$ cat config.mk
export PLATFORM = ihp-sg13g2
export DESIGN_NAME = axil_regbank
export DESIGN_NICKNAME = d
export VERILOG_FILES = /design/src/rtl/axil_regbank.sv
export SDC_FILE = /design/constraint.sdc
export NUM_CORES = 1
export LEC_CHECK = 0
export ABC_AREA = 1
export BUFFER_PORTS_ARGS = -buffer_cell sg13g2_buf_2
export CORE_UTILIZATION = 50
export DETAILED_ROUTE_END_ITERATION = 8
export PLACE_DENSITY_LB_ADDON = 0.25
export SLEW_MARGIN = 10
export SYNTH_ARGS = -nofsm -noshare
export SYNTH_HDL_FRONTEND = slang
export SYNTH_SLANG_ARGS = --single-unit
$ cat constraint.sdc
create_clock -name axi_clk -period 9.2 [get_ports axi_clk]
set_clock_uncertainty 0.15 [all_clocks]
set_input_delay 0.92 -clock axi_clk [delete_from_list [all_inputs] [get_ports axi_clk]]
set_output_delay 0.92 -clock axi_clk [all_outputs]
set_load 0.05 [all_outputs]
$ cat src/rtl/axil_regbank.sv
// axil_regbank: AXI4-Lite slave register bank.
// N_RW read/write control registers (driven on rw_q) followed by N_RO
// read-only status words (sampled from ro_d) in one flat word-indexed map.
// Optional feature macro: AXIL_REGBANK_STRB_EN
//   defined   -> byte-lane merge of partial writes into read/write registers
//   undefined -> read/write registers accept only full-word writes (wstrb all
//                ones); partial writes are refused with SLVERR.
module axil_regbank #(
    parameter int DATA_W = 32,
    parameter int ADDR_W = 16,
    parameter int N_RW   = 8,
    parameter int N_RO   = 8,
    parameter logic [N_RW*DATA_W-1:0] RW_RST_VAL = '0
) (
    input  logic                                     axi_clk,
    input  logic                                     axi_rst,
    input  logic [ADDR_W-1:0]                        axi_awaddr,
    input  logic [2:0]                               axi_awprot,
    input  logic                                     axi_awvalid,
    output logic                                     axi_awready,
    input  logic [DATA_W-1:0]                        axi_wdata,
    input  logic [DATA_W/8-1:0]                      axi_wstrb,
    input  logic                                     axi_wvalid,
    output logic                                     axi_wready,
    output logic [1:0]                               axi_bresp,
    output logic                                     axi_bvalid,
    input  logic                                     axi_bready,
    input  logic [ADDR_W-1:0]                        axi_araddr,
    input  logic [2:0]                               axi_arprot,
    input  logic                                     axi_arvalid,
    output logic                                     axi_arready,
    output logic [DATA_W-1:0]                        axi_rdata,
    output logic [1:0]                               axi_rresp,
    output logic                                     axi_rvalid,
    input  logic                                     axi_rready,
    output logic [N_RW*DATA_W-1:0]                   rw_q,
    output logic [N_RW-1:0]                          wr_pulse,
    input  logic [((N_RO > 0) ? N_RO : 1)*DATA_W-1:0] ro_d,
    output logic [((N_RO > 0) ? N_RO : 1)-1:0]        rd_pulse
);

    localparam int STRB_W = DATA_W / 8;
    localparam int LSB    = $clog2(STRB_W);
    localparam int IDX_W  = ADDR_W - LSB;
    localparam int RO_W   = (N_RO > 0) ? N_RO : 1;

    localparam logic [1:0] RESP_OKAY   = 2'b00;
    localparam logic [1:0] RESP_SLVERR = 2'b10;
    localparam logic [1:0] RESP_DECERR = 2'b11;

    // write channel state
    logic              aw_held_reg;
    logic              w_held_reg;
    logic              bvalid_reg;
    logic [1:0]        bresp_reg;
    logic [IDX_W-1:0]  aw_idx_reg;
    logic [DATA_W-1:0] wdata_reg;
    logic [STRB_W-1:0] wstrb_reg;

    // read channel state
    logic              rvalid_reg;
    logic [DATA_W-1:0] rdata_reg;
    logic [1:0]        rresp_reg;
    logic [RO_W-1:0]   rd_pulse_reg;

    logic aw_hs, w_hs, b_hs, ar_hs;
    logic [31:0] w_idx, r_idx;
    logic w_is_rw, w_is_ro, r_is_rw, r_is_ro;
    logic wr_commit, wr_accept, wr_apply;
    logic [1:0] wr_resp_next;
    logic [DATA_W-1:0] wr_mask;
    logic [DATA_W-1:0] rd_data_next;
    logic [1:0]        rd_resp_next;
    logic [RO_W-1:0]   rd_pulse_next;

    // prot and the byte offset inside a word carry no meaning for this map
    logic unused_sigs;
    assign unused_sigs = ^{axi_awprot, axi_arprot, axi_awaddr[LSB-1:0], axi_araddr[LSB-1:0]};

    assign axi_awready = !aw_held_reg && !bvalid_reg;
    assign axi_wready  = !w_held_reg && !bvalid_reg;
    assign axi_arready = !rvalid_reg;
    assign axi_bvalid  = bvalid_reg;
    assign axi_bresp   = bresp_reg;
    assign axi_rvalid  = rvalid_reg;
    assign axi_rdata   = rdata_reg;
    assign axi_rresp   = rresp_reg;
    assign rd_pulse    = rd_pulse_reg;

    assign aw_hs = axi_awvalid && axi_awready;
    assign w_hs  = axi_wvalid && axi_wready;
    assign b_hs  = bvalid_reg && axi_bready;
    assign ar_hs = axi_arvalid && axi_arready;

    // word-index decode for the held write and the incoming read
    assign w_idx   = 32'(aw_idx_reg);
    assign r_idx   = 32'(axi_araddr[ADDR_W-1:LSB]);
    assign w_is_rw = w_idx < 32'(N_RW);
    assign w_is_ro = !w_is_rw && (w_idx < 32'(N_RW + N_RO));
    assign r_is_rw = r_idx < 32'(N_RW);
    assign r_is_ro = !r_is_rw && (r_idx < 32'(N_RW + N_RO));

    // commit happens on the first cycle both halves are held and no response is pending
    assign wr_commit = aw_held_reg && w_held_reg && !bvalid_reg;
`ifdef AXIL_REGBANK_STRB_EN
    assign wr_accept = w_is_rw;
`else
    assign wr_accept = w_is_rw && (&wstrb_reg);
`endif
    assign wr_apply = wr_commit && wr_accept;

    // response code for the write being committed
    always_comb begin
        wr_resp_next = RESP_DECERR;
        if (wr_accept)
            wr_resp_next = RESP_OKAY;
        else if (w_is_rw || w_is_ro)
            wr_resp_next = RESP_SLVERR;
    end

    // expand byte strobes into a bit mask
    for (genvar gi = 0; gi < STRB_W; gi++) begin : g_mask
        assign wr_mask[gi*8 +: 8] = {8{wstrb_reg[gi]}};
    end

    // one storage word and one commit strobe per read/write register
    for (genvar gi = 0; gi < N_RW; gi++) begin : g_rw
        logic [DATA_W-1:0] q_reg;
        logic              pulse_reg;
        logic              hit;

        assign hit = wr_apply && (w_idx == 32'(gi));

        // merge strobed bytes on commit; pulse follows the commit edge
        always_ff @(posedge axi_clk or posedge axi_rst) begin
            if (axi_rst) begin
                q_reg     <= RW_RST_VAL[gi*DATA_W +: DATA_W];
                pulse_reg <= 1'b0;
            end else begin
                pulse_reg <= hit;
                if (hit)
                    q_reg <= (q_reg & ~wr_mask) | (wdata_reg & wr_mask);
            end
        end

        assign rw_q[gi*DATA_W +: DATA_W] = q_reg;
        assign wr_pulse[gi]              = pulse_reg;
    end

    // AW/W capture, commit response and B handshake
    always_ff @(posedge axi_clk or posedge axi_rst) begin
        if (axi_rst) begin
            aw_held_reg <= 1'b0;
            w_held_reg  <= 1'b0;
            bvalid_reg  <= 1'b0;
            bresp_reg   <= RESP_OKAY;
            aw_idx_reg  <= '0;
            wdata_reg   <= '0;
            wstrb_reg   <= '0;
        end else begin
            if (aw_hs) begin
                aw_held_reg <= 1'b1;
                aw_idx_reg  <= axi_awaddr[ADDR_W-1:LSB];
            end
            if (w_hs) begin
                w_held_reg <= 1'b1;
                wdata_reg  <= axi_wdata;
                wstrb_reg  <= axi_wstrb;
            end
            if (wr_commit) begin
                bvalid_reg <= 1'b1;
                bresp_reg  <= wr_resp_next;
            end else if (b_hs) begin
                bvalid_reg  <= 1'b0;
                aw_held_reg <= 1'b0;
                w_held_reg  <= 1'b0;
            end
        end
    end

    // read data mux and read-only access strobes for the incoming address
    always_comb begin
        rd_data_next  = '0;
        rd_resp_next  = (r_is_rw || r_is_ro) ? RESP_OKAY : RESP_DECERR;
        rd_pulse_next = '0;
        for (int k = 0; k < N_RW; k++) begin
            if (r_idx == 32'(k))
                rd_data_next = rw_q[k*DATA_W +: DATA_W];
        end
        for (int k = 0; k < N_RO; k++) begin
            if (r_idx == 32'(N_RW + k)) begin
                rd_data_next     = ro_d[k*DATA_W +: DATA_W];
                rd_pulse_next[k] = ar_hs;
            end
        end
    end

    // AR handshake latches the response; R handshake releases it
    always_ff @(posedge axi_clk or posedge axi_rst) begin
        if (axi_rst) begin
            rvalid_reg   <= 1'b0;
            rdata_reg    <= '0;
            rresp_reg    <= RESP_OKAY;
            rd_pulse_reg <= '0;
        end else begin
            rd_pulse_reg <= rd_pulse_next;
            if (ar_hs) begin
                rvalid_reg <= 1'b1;
                rdata_reg  <= rd_data_next;
                rresp_reg  <= rd_resp_next;
            end else if (rvalid_reg && axi_rready) begin
                rvalid_reg <= 1'b0;
            end
        end
    end

endmodule

* Yosys cells after proc, flatten, opt, wreduce, memory -nomap -nowiden *
Cells that the tools add are included.

word-level totals
  register bits = 362
  output and inout port bits = 313

cells by class
  magnitude comparators = 4
  eq/ne operators = 22
  muxes and demuxes = 37
  bitwise operators = 18
  reduce and logical (&&, ||, !) cells = 34

operators by type and width
  cell                                                          count
  2-to-1 mux 32 bit                                             16
  AND 32 bit                                                    9
  bitwise OR 32 bit                                             8
  == test 14 x 3 -> 1 bit (second input constant)               8
  == test 14 x 4 -> 1 bit (second input constant)               8
  logical NOT 32 bit                                            2
  == test 14 x 2 -> 1 bit (second input constant)               4
  NOT 32 bit                                                    1
  == test 14 x 1 -> 1 bit (second input constant)               2
  less-than comparator 14 x 4 -> 1 bit (second input constant)  2
  less-than comparator 14 x 5 -> 1 bit (second input constant)  2
  logical AND 1 bit                                             21
  2-to-1 mux 1 bit                                              19
  logical NOT 1 bit                                             6
  2-to-1 mux 2 bit                                              2
  AND reduction 4 bit                                           1
  nonzero test 2 bit                                            2
  logical OR 1 bit                                              2

* Depth between registers and ports, before layout *
Gate-level depths: netlist (run 1).

  depth in word-level cells = 17
  depth in mapped cells = 14
  mapped depth without buffers = 11

* Least setup slack after synthesis (run 1) *
OpenSTA, ideal clock, no wires.

  path type = input-to-reg
  start = input axi_araddr[11]
  end = register rdata_reg[23], in the netlist axi_rdata[23]
  arrival time = 1.811 ns
  data required time = 8.930 ns
  setup slack = 7.120 ns
  stages = 11
  buffers on the path = 3
  path through = nor2_1 > nand3_1 > nor3_2 > buf_8 > buf_8 > buf_8 > nand4_1 > o21ai_1 > nor3_1 > nor2b_1 > nor2b_1

on the way
  longest elaborated chain between the ends = 17

RTL lines
  item                            line  source
  from (decl)                     28    input logic [ADDR_W-1:0] axi_araddr,
  logical NOT 32 bit              187   if (r_idx == 32'(k))
  2-to-1 mux 32 bit (8 in a row)  187
  2-to-1 mux 32 bit (7 in a row)  191   if (r_idx == 32'(N_RW + k)) begin
  2-to-1 mux 32 bit *             191
  to (signal assigned)            209   rdata_reg <= rd_data_next;
  to (decl)                       62    logic [DATA_W-1:0] rdata_reg;

Mark *: on every way between the ends. The rest lies on a longest branch, timed or not.
A chain may end at the register's enable or synchronous reset.

* Final worst setup path (run 1) *
  start = input axi_araddr[9]
  end = register rdata_reg[4], in the netlist axi_rdata[4]

The elaborated chain is that of the path after synthesis.

==> results.sh, run 1 <==
export IMPL_status="finished, final reports clean"
export IMPL_ys_seq_elements=361
export IMPL_place_congestion=0.638
export IMPL_grt_overflow=0
export IMPL_synth_top_area_share=0.471
export IMPL_grt_pass1_wl_um=173000
export IMPL_fmax_mhz=284
export IMPL_reg2regPathDepth=10
export IMPL_nets=3542
export IMPL_rsz0062_at_grt="no"
export IMPL_setup_viol=0
export IMPL_fin_crit_sh=0.383
export IMPL_n_antenna_cell=0
export IMPL_via_per_inst=6.74
export IMPL_final_cell_mix="buf_2 (639), nand2_1 (451), nand4_1 (411)"
export IMPL_io_pins=650
export IMPL_hold_ws_ns=0.142
export IMPL_dieHeight_um=309
export IMPL_worstPathRequired_ns=9.27
export IMPL_cts_setup_buffers=0
export IMPL_grt_pass1_vias=20700
export IMPL_maxSlewHeadroom=0.706
export IMPL_final_common_cell="buf_2"
export IMPL_fin_setup_tns_ns=0
export IMPL_root_buffer="buf_8"
export IMPL_reg2reg_slack_ns=6.84
export IMPL_die_area_mm2=0.0956
export IMPL_netlist_instances=2357
export IMPL_reg2reg_from="aw_idx_reg[12]"
export IMPL_drt_antenna_violating_nets=0
export IMPL_multiInputGateArea_mm2=0.0152
export IMPL_regArea_mm2=0.0177
export IMPL_synth_flop_cell="dfrbpq_1"
export IMPL_drc=0
export IMPL_dp_hpwl_um=104000
export IMPL_cts_htree_levels=3
export IMPL_synthToLayoutAreaGrowth_pct=18.4
export IMPL_clk_latency_ns=0.35
export IMPL_clock_path_buffers=3
export IMPL_ys_seq_area_frac=0.471
export IMPL_avgSynthCellArea_um2=15.9
export IMPL_final_layout_size_suffix_gt1_frac=0.255
export IMPL_cts_resized=0
export IMPL_worst_pin_slew_ns=0.737
export IMPL_yosys_top_cells_area="dfrbpq_1 (47%), nand4_1 (12%), nand2_1 (8.7%), o21ai_1 (7.0%), buf_8 (5.0%)"
export IMPL_post_synth_top_area_cell="dfrbpq_1"
export IMPL_hold_class="flip-flop to flip-flop"
export IMPL_hp_start="wdata_reg[13]"
export IMPL_cap_viol_max_count=0
export IMPL_numPortBuffers=639
export IMPL_core_region_area_mm2=0.0745
export IMPL_drv_fanout=0
export IMPL_initial_utilization=0.505
export IMPL_critPathMaxFanout=8
export IMPL_max_vdd_ir_drop_v=0.00202
export IMPL_synth_nets=2694
export IMPL_cp_start_kind="input pin"
export IMPL_worstPathArrival_ns=3.59
export IMPL_fp_dieW_um=309
export IMPL_worst_hold_path_endpoint="wdata_reg[13]"
export IMPL_hold_buffers=0
export IMPL_synth_cell_types=27
export IMPL_fp_row_count=72
export IMPL_grt_util_all_layers=0.163
export IMPL_antenna_found_initial=0
export IMPL_syn_cell_area_mm2=0.0376
export IMPL_drt_iter0_drc=2028
export IMPL_nWellTaps=0
export IMPL_dr_pass1_iters=5
export IMPL_yosys_warnings=1
export IMPL_end_kind="flip-flop"
export IMPL_reg2reg_to="g_rw[6].q_reg[15]"
export IMPL_vias=21600
export IMPL_wl_per_cell_um=39.0
export IMPL_grt_max_degree=9
export IMPL_min_path_cells=2
export IMPL_placed_area_mm2=0.0421
export IMPL_clkSinkCount=361
export IMPL_largest_reg_flops=256
export IMPL_cellLeakagePower_nw=2130
export IMPL_cts_tree="built"
export IMPL_crit_type="input pin to flip-flop"
export IMPL_final_area_mm2=0.0445
export IMPL_post_route_min_period_ns=3.52
export IMPL_cts_buffers=55
export IMPL_fillers=4073
export IMPL_cellPowerDensity_mw_per_mm2=95.1
export IMPL_hold_violations=0
export IMPL_totalWireLength_um=125000
export IMPL_slew_viol_final=0
export IMPL_clkTransAtPathRegs_ns=0.03
==> cell type report <==
type,count,share of cell area
repair buffers,1037,0.195
clock inverters,1,0.000122
clock buffers,58,0.0547
flip-flops and latches,361,0.397
inverters,85,0.0105
multi-input cells,1665,0.342
==> routing by layer <==
layer / part of all wire / GRT usage / wire length [µm] / vias to the layer above
Metal1: - / - / - / 10200
Metal2: 0.43 / 0.363 / 54100 / 10200
Metal3: 0.49 / 0.288 / 61600 / 1217
Metal4: 0.071 / 0.00863 / 8940 / 53
Metal5: 0.0037 / 0.000326 / 468 / -
==> metrics by stage <==
stage	setup WS [ns]	power, mW	utilization	std cells
6_report	5.68	4.23	0.598	3207
4_1_cts	5.83	4.22	0.598	3207
5_1_grt	5.54	4.34	0.598	3207
3_3_place_gp	5.49	2.91	0.565	3148
3_5_place_dp	5.46	2.92	0.565	3148
2_1_floorplan	1.84	2.72	-	2357
==> report_power, final <==
part           internal [mW]  switching, mW
Clock                  0.842          0.472
Sequential              2.30         0.0401
Combinational          0.181          0.391
Total                   3.33          0.903
==> worst max path at each step <==
| stage | startpoint | end | slack (ns) | cells past startpoint |
|---|---|---|---|---|
| finish | axi_araddr[9] | axi_rdata[4] | 5.68 | 18 |
| global route | axi_araddr[9] | axi_rdata[6] | 5.54 | 18 |
| CTS | axi_araddr[9] | axi_rdata[6] | 5.83 | 18 |
| detailed placement | axi_araddr[9] | axi_rdata[6] | 5.46 | 18 |
| global placement | axi_araddr[11] | axi_rdata[30] | 5.49 | 17 |
| floorplan | axi_rst | aw_held_reg | 1.84 | 1 |
==> cell usage after synthesis (24+ instances only) <==
| master | number |
|---|---|
| nor2_1 | 128 |
| inv_1 | 83 |
| nor2b_1 | 95 |
| nor3_1 | 33 |
| a21oi_1 | 33 |
| o21ai_1 | 290 |
| nand3_1 | 47 |
| nand2b_1 | 32 |
| nand2_2 | 100 |
| nand2_1 | 451 |
| buf_1 | 72 |
| buf_8 | 79 |
| buf_16 | 24 |
| nand4_1 | 411 |
| buf_2 | 56 |
| dfrbpq_1 | 361 |
==> worst max-delay path, stage by stage <==
cell,delay (ns)
buf_2,0.06
nor2_2,0.06
nand3_1,0.16
nor3_2,0.31
buf_1,0.29
buf_1,0.20
buf_1,0.18
buf_1,0.20
buf_1,0.22
buf_1,0.22
buf_1,0.17
buf_1,0.18
nand4_1,0.14
nand2_1,0.07
nor2_1,0.04
nand3_1,0.08
nor2b_1,0.06
nor2b_2,0.04
==> cell families after synthesis <==
kind of cell | count (synthesis) | synth area share
muxes | 18 | 0.00869
buffers and inverters | 331 | 0.124
and+or+nand+nor | 1321 | 0.318
DFF | 361 | 0.471
AOI/OAI and AO/OA | 326 | 0.0788
No activity file was read; power rests on OpenSTA's default activity.
==> inputs of run 2 (changes only) <==
--- a/config.mk
+++ b/config.mk
@@ -7,7 +7,7 @@
 export LEC_CHECK = 0
 export ABC_AREA = 1
 export BUFFER_PORTS_ARGS = -buffer_cell sg13g2_buf_2
-export CORE_UTILIZATION = 50
+export CORE_UTILIZATION = 49
 export DETAILED_ROUTE_END_ITERATION = 8
 export PLACE_DENSITY_LB_ADDON = 0.25
 export SLEW_MARGIN = 10
==> constraint.sdc (replaced) <==
create_clock -name axi_clk -period 3.18 [get_ports axi_clk]
set_clock_uncertainty 0.15 [all_clocks]
set_input_delay 0.318 -clock axi_clk [delete_from_list [all_inputs] [get_ports axi_clk]]
set_output_delay 0.318 -clock axi_clk [all_outputs]
set_load 0.05 [all_outputs]
==> run 2 against run 1 <==
Net effect:
- power grew to 2.9 times the previous value
- clock power rose to 2.9 times the previous value
- sequential power rose to 2.9 times the previous value
- routed wire length up 3.1%
- global-route usage increased by 0.27 points
- critical endpoint is now g_rw[2].q_reg[9]
- final cell count up 2.4%
- register-to-register slack lost 5.8 ns
- largest power group unchanged
- via count up 2.8%
- combinational power increased to 3.0 times the previous value
- final area grew 2.4%
- utilization rose by 0.80 points
- critical path depth down 8
==> results.sh, run 2 (synthesis gave the netlist of run 1 again) <==
export IMPL_hold_buffers=49
export IMPL_max_vdd_ir_drop_v=0.00962
export IMPL_cts_resized=0
export IMPL_wl_per_cell_um=39.2
export IMPL_place_congestion=0.636
export IMPL_end_kind="flip-flop"
export IMPL_cellLeakagePower_nw=2140
export IMPL_initial_utilization=0.499
export IMPL_drv_fanout=0
export IMPL_nWellTaps=0
export IMPL_final_common_cell="buf_2"
export IMPL_cts_setup_buffers=0
export IMPL_dr_pass1_iters=5
export IMPL_hold_ws_ns=0.0444
export IMPL_crit_type="flip-flop to flip-flop"
export IMPL_vias=22200
export IMPL_synthToLayoutAreaGrowth_pct=21.3
export IMPL_clkSinkCount=361
export IMPL_fin_crit_sh=0.684
export IMPL_fp_row_count=72
export IMPL_slew_viol_final=0
export IMPL_drt_antenna_violating_nets=0
export IMPL_clk_latency_ns=0.34
export IMPL_root_buffer="buf_8"
export IMPL_totalWireLength_um=129000
export IMPL_critPathMaxFanout=8
export IMPL_clock_power_share=0.310
export IMPL_grt_util_all_layers=0.166
export IMPL_antenna_found_initial=1
export IMPL_final_area_mm2=0.0456
export IMPL_hold_class="input pin to flip-flop"
export IMPL_cellPowerDensity_mw_per_mm2=270
export IMPL_post_route_min_period_ns=2.17
export IMPL_numPortBuffers=639
export IMPL_largest_reg_flops=256
export IMPL_worstPathArrival_ns=2.23
export IMPL_fin_setup_tns_ns=0
export IMPL_cp_start_kind="flip-flop"
export IMPL_clock_path_buffers=3
export IMPL_pwr_share_comb=0.138
export IMPL_p_int_mw=9.66
export IMPL_io_pins=650
export IMPL_dieHeight_um=312
export IMPL_grt_overflow=0
export IMPL_cts_buffers=55
export IMPL_reg2reg_slack_ns=1.01
export IMPL_setup_viol=0
export IMPL_cts_htree_levels=3
export IMPL_nets=3618
export IMPL_worst_hold_path_endpoint="wdata_reg[18]"
export IMPL_die_area_mm2=0.0973
export IMPL_min_path_cells=3
export IMPL_status="finished, final reports clean"
export IMPL_grt_max_degree=9
export IMPL_clkTransAtPathRegs_ns=0.03
export IMPL_swShare=0.214
export IMPL_switchingPower_mw=2.64
export IMPL_worst_pin_slew_ns=0.595
export IMPL_drc=0
export IMPL_dp_hpwl_um=106000
export IMPL_reg2regPathDepth=10
export IMPL_fin_util=0.606
export IMPL_drt_iter0_drc=1926
export IMPL_reg2reg_to="g_rw[2].q_reg[9]"
export IMPL_fp_dieW_um=312
export IMPL_cts_tree="built"
export IMPL_rsz0062_at_grt="no"
export IMPL_core_region_area_mm2=0.0752
export IMPL_maxSlewHeadroom=0.763
export IMPL_grt_pass1_wl_um=180000
export IMPL_via_per_inst=6.76
export IMPL_final_cell_mix="buf_2 (658), nand2_1 (451), nand4_1 (411)"
export IMPL_seq_power_share=0.552
export IMPL_grt_pass1_vias=21200
export IMPL_worstPathRequired_ns=3.23
export IMPL_fmax_mhz=460
export IMPL_final_layout_size_suffix_gt1_frac=0.256
export IMPL_hp_start="axi_wdata[18]"
export IMPL_hold_violations=0
export IMPL_cap_viol_max_count=0
export IMPL_placed_area_mm2=0.0423
export IMPL_reg2reg_from="aw_held_reg"
-- run 2: cell types whose count changed in the layout (fill, tap and decap cells not counted), sizes merged --
cell         before   now
dlygate4sd3       0    50
antennanp         0     1
buf            1095  1121
-- run 2: worst max-delay path, cell delays in order, from the launching register on --
cell,delay [ns]
dfrbpq_1,0.19
inv_1,0.07
nor3_2,0.14
and2_1,0.13
nand3b_1,0.18
nor2_2,0.19
nand2_2,0.25
buf_2,0.22
buf_1,0.18
buf_1,0.20
o21ai_1,0.13
-- run 2: power by group through the flow --
stage          registers [mW]  logic [mW]  clock network, mW
2_1_floorplan            6.96       0.803                  0
3_3_place_gp             6.82        1.60                  0
3_5_place_dp             6.83        1.63                  0
4_1_cts                  6.78        1.67               3.79
5_1_grt                  6.80        1.82               3.97
6_report                 6.78        1.70               3.81
-- run 2: stage by stage --
stage	setup slack (ns)	power [mW]	instances
floorplan	0.940	7.76	2357
global placement	0.804	8.42	3174
detailed placement	0.798	8.46	3174
global route	0.846	12.6	3284
finish	1.01	12.3	3284
CTS	0.985	12.2	3282
-- run 2: layout make-up --
type	instances	area (µm²)
Fill cell	4066	29700
Sequential cell	361	17700
Multi-Input combinational cell	1665	15200
Timing Repair Buffer	1113	9740
Clock buffer	58	2430
Inverter	85	472
Clock inverter	1	5.44
Antenna cell	1	5.44
-- run 2: per-layer routing --
metal | track usage | part of all wire | wire length (µm)
Metal5 | 0.00221 | 0.0071 | 909
Metal2 | 0.366 | 0.43 | 55500
Metal4 | 0.0131 | 0.072 | 9320
Metal3 | 0.290 | 0.49 | 63200
-- run 2: worst max-delay path by stage --
stage / end / cells after the start / slack (ns) / start
5_1_grt: g_rw[2].q_reg[9] / 9 / 0.85 / aw_idx_reg[13]
4_1_cts: g_rw[2].q_reg[9] / 9 / 0.98 / aw_idx_reg[12]
6_report: g_rw[2].q_reg[9] / 10 / 1.01 / aw_held_reg
3_5_place_dp: axi_rdata[4] / 14 / 0.80 / axi_araddr[9]
3_3_place_gp: axi_rdata[30] / 11 / 0.80 / axi_araddr[11]
2_1_floorplan: aw_held_reg / 1 / 0.94 / axi_rst
==> inputs of run 3 (changes only) <==
--- a/config.mk
+++ b/config.mk
@@ -7,7 +7,7 @@
 export LEC_CHECK = 0
 export ABC_AREA = 1
 export BUFFER_PORTS_ARGS = -buffer_cell sg13g2_buf_2
-export CORE_UTILIZATION = 49
+export CORE_UTILIZATION = 50
 export DETAILED_ROUTE_END_ITERATION = 8
 export PLACE_DENSITY_LB_ADDON = 0.25
 export SLEW_MARGIN = 10
==> constraint.sdc (replaced) <==
create_clock -name axi_clk -period 2.2 [get_ports axi_clk]
set_clock_uncertainty 0.15 [all_clocks]
set_input_delay 0.22 -clock axi_clk [delete_from_list [all_inputs] [get_ports axi_clk]]
set_output_delay 0.22 -clock axi_clk [all_outputs]
set_load 0.05 [all_outputs]
==> run 3 against run 2 <==
Net effect:
- sequential cell count did not move
- via count rose by 1.0%
- setup slack got worse by 0.73 ns
- clock-buffer cell count did not move
- non-clock buffer count rose by 49
- hold slack improved by 0.020 ns
- critical path type unchanged
- largest cell class unchanged
==> results.sh, run 3 (synthesis gave the netlist of run 1 again) <==
export IMPL_fin_ws_ns=0.272
export IMPL_wl_per_cell_um=38.8
export IMPL_grt_pass1_vias=21500
export IMPL_grt_busiest_layer="Metal2"
export IMPL_hold_violations=0
export IMPL_fp_dieW_um=309
export IMPL_layout_cells_non_filler=3332
export IMPL_cts_buffers=55
export IMPL_post_route_min_period_ns=1.93
export IMPL_vias=22400
export IMPL_cellPowerDensity_mw_per_mm2=384
export IMPL_largest_reg_flops=256
export IMPL_clock_path_buffers=3
export IMPL_grt_util_all_layers=0.169
export IMPL_power_total_mw=17.8
export IMPL_place_congestion=0.622
export IMPL_min_path_cells=5
export IMPL_worstPathArrival_ns=1.97
export IMPL_io_pins=650
export IMPL_grt_use_metal2=0.363
export IMPL_slew_viol_final=0
export IMPL_cts_setup_buffers=0
export IMPL_cts_htree_levels=3
export IMPL_cts_tree="built"
export IMPL_via_per_inst=6.73
export IMPL_grt_pass1_wl_um=179000
export IMPL_reg2regPathDepth=9
export IMPL_critPathMaxStageDelay_ns=0.22
export IMPL_clock_power_share=0.309
export IMPL_end_kind="flip-flop"
export IMPL_cp_num_buf_inv=3
export IMPL_final_common_cell="buf_2"
export IMPL_critPathMaxFanout=8
export IMPL_dr_pass1_iters=5
export IMPL_dp_cells=3220
export IMPL_root_buffer="buf_8"
export IMPL_fmax_mhz=519
export IMPL_worst_pin_slew_ns=0.361
export IMPL_drc=0
export IMPL_cts_resized=0
export IMPL_drt_metal2_wl_um=54300
export IMPL_totalWireLength_um=129000
export IMPL_pwr_share_comb=0.140
export IMPL_dieHeight_um=309
export IMPL_pre_cts_ws_ns=0.178
export IMPL_antenna_found_initial=1
export IMPL_max_vdd_ir_drop_v=0.00997
export IMPL_worstPathRequired_ns=2.24
export IMPL_clkTransAtPathRegs_ns=0.03
export IMPL_die_area_mm2=0.0956
export IMPL_nWellTaps=0
export IMPL_fin_setup_tns_ns=0
export IMPL_swShare=0.214
export IMPL_nets=3667
export IMPL_reg2reg_slack_ns=0.27
export IMPL_maxSlewHeadroom=0.856
export IMPL_synthToLayoutAreaGrowth_pct=23.1
export IMPL_fin_crit_sh=0.877
export IMPL_hold_buffers=53
export IMPL_drv_fanout=0
export IMPL_fp_row_count=72
export IMPL_cap_viol_max_count=0
export IMPL_seq_power_share=0.552
export IMPL_cp_slowest_cell="or4_1"
export IMPL_switchingPower_mw=3.80
export IMPL_reg2reg_to="g_rw[7].q_reg[8]"
export IMPL_crit_type="flip-flop to flip-flop"
export IMPL_worst_hold_path_endpoint="axi_rresp[0]"
export IMPL_final_layout_size_suffix_gt1_frac=0.269
export IMPL_grt_max_degree=9
export IMPL_placed_area_mm2=0.0430
export IMPL_numPortBuffers=639
export IMPL_hp_start="axi_araddr[14]"
export IMPL_drt_iter0_drc=1941
export IMPL_cellLeakagePower_nw=2060
export IMPL_final_cell_mix="buf_2 (693), nand2_1 (451), nand4_1 (411)"
export IMPL_initial_utilization=0.505
export IMPL_setup_viol=0
export IMPL_core_region_area_mm2=0.0745
export IMPL_hold_class="input pin to flip-flop"
export IMPL_cp_start_kind="flip-flop"
export IMPL_rsz0062_at_grt="no"
export IMPL_route_metal3_wl_um=63800
export IMPL_use_metal4=0.0172
export IMPL_n_antenna_cell=0
export IMPL_critPathLaunch="aw_idx_reg[12]"
export IMPL_path_cells="or4_1 -> nor3_2 -> nand3b_1 -> nor2b_2 -> nand2_2 -> buf_4 -> buf_2 -> buf_1 -> o21ai_1"
export IMPL_drt_antenna_violating_nets=0
export IMPL_p_int_mw=14.0
export IMPL_wl_metal4_um=10300
export IMPL_final_area_mm2=0.0463
export IMPL_clkSinkCount=361
export IMPL_grt_overflow=0
export IMPL_status="finished, final reports clean"
export IMPL_dp_hpwl_um=107000
export IMPL_grt_metal3_usage=0.299
export IMPL_reg2reg_from="aw_idx_reg[12]"
export IMPL_clk_latency_ns=0.35
export IMPL_path_delay_family="simple AND/OR/NAND/NOR gates"
run 3: cell count changes in the layout (fill, tap and decap cells not counted), sizes merged:
cell and change:
buf +46, dlygate4sd3 +3, antennanp -1
run 3: metrics by stage:
step / utilization / hold WS [ns]
final: 0.621 / 0.0643
after global placement: 0.577 / 0.126
after detailed placement: 0.577 / 0.131
after global routing: 0.621 / 0.0326
after CTS: 0.621 / 0.0269
after floorplan: - / 0.144
run 3: routing by layer:
| metal | vias up | part of all wire |
|---|---|---|
| Metal5 | - | 0.0077 |
| Metal3 | 1392 | 0.49 |
| Metal1 | 10400 | - |
| Metal4 | 62 | 0.079 |
| Metal2 | 10600 | 0.42 |
run 3: cell type report:
type / instances / area [µm²]
clock buffer: 58 / 2430
timing repair buffer: 1162 / 10400
fill: 3951 / 28200
inverter: 85 / 472
clock inverter: 1 / 5.44
multi-input combinational: 1665 / 15200
sequential: 361 / 17700
run 3: worst min-delay path: cells and delay by family:
family	cells	cell delay (ns)
buffers and inverters	1	0.05
AND/OR/NAND/NOR	3	0.18
AO/OA/AOI/OAI	1	0.05
run 3: power by group through the flow:
stage          logic (mW)  clock network [mW]  registers, mW
6_report             2.48                5.49           9.81
5_1_grt              2.66                5.71           9.83
4_1_cts              2.43                5.47           9.80
3_5_place_dp         2.36                   0           9.87
3_3_place_gp         2.32                   0           9.86
2_1_floorplan        1.16                   0           10.1
run 3: how the worst max path moves through the flow:
stage	depth (start not counted)	slack, ns	end
after global routing	9	0.15	g_rw[7].q_reg[8]
after global placement	14	0.24	axi_rdata[31]
final	9	0.27	g_rw[7].q_reg[8]
after detailed placement	12	0.18	axi_rdata[31]
after CTS	9	0.29	g_rw[7].q_reg[8]
after floorplan	1	0.06	aw_held_reg
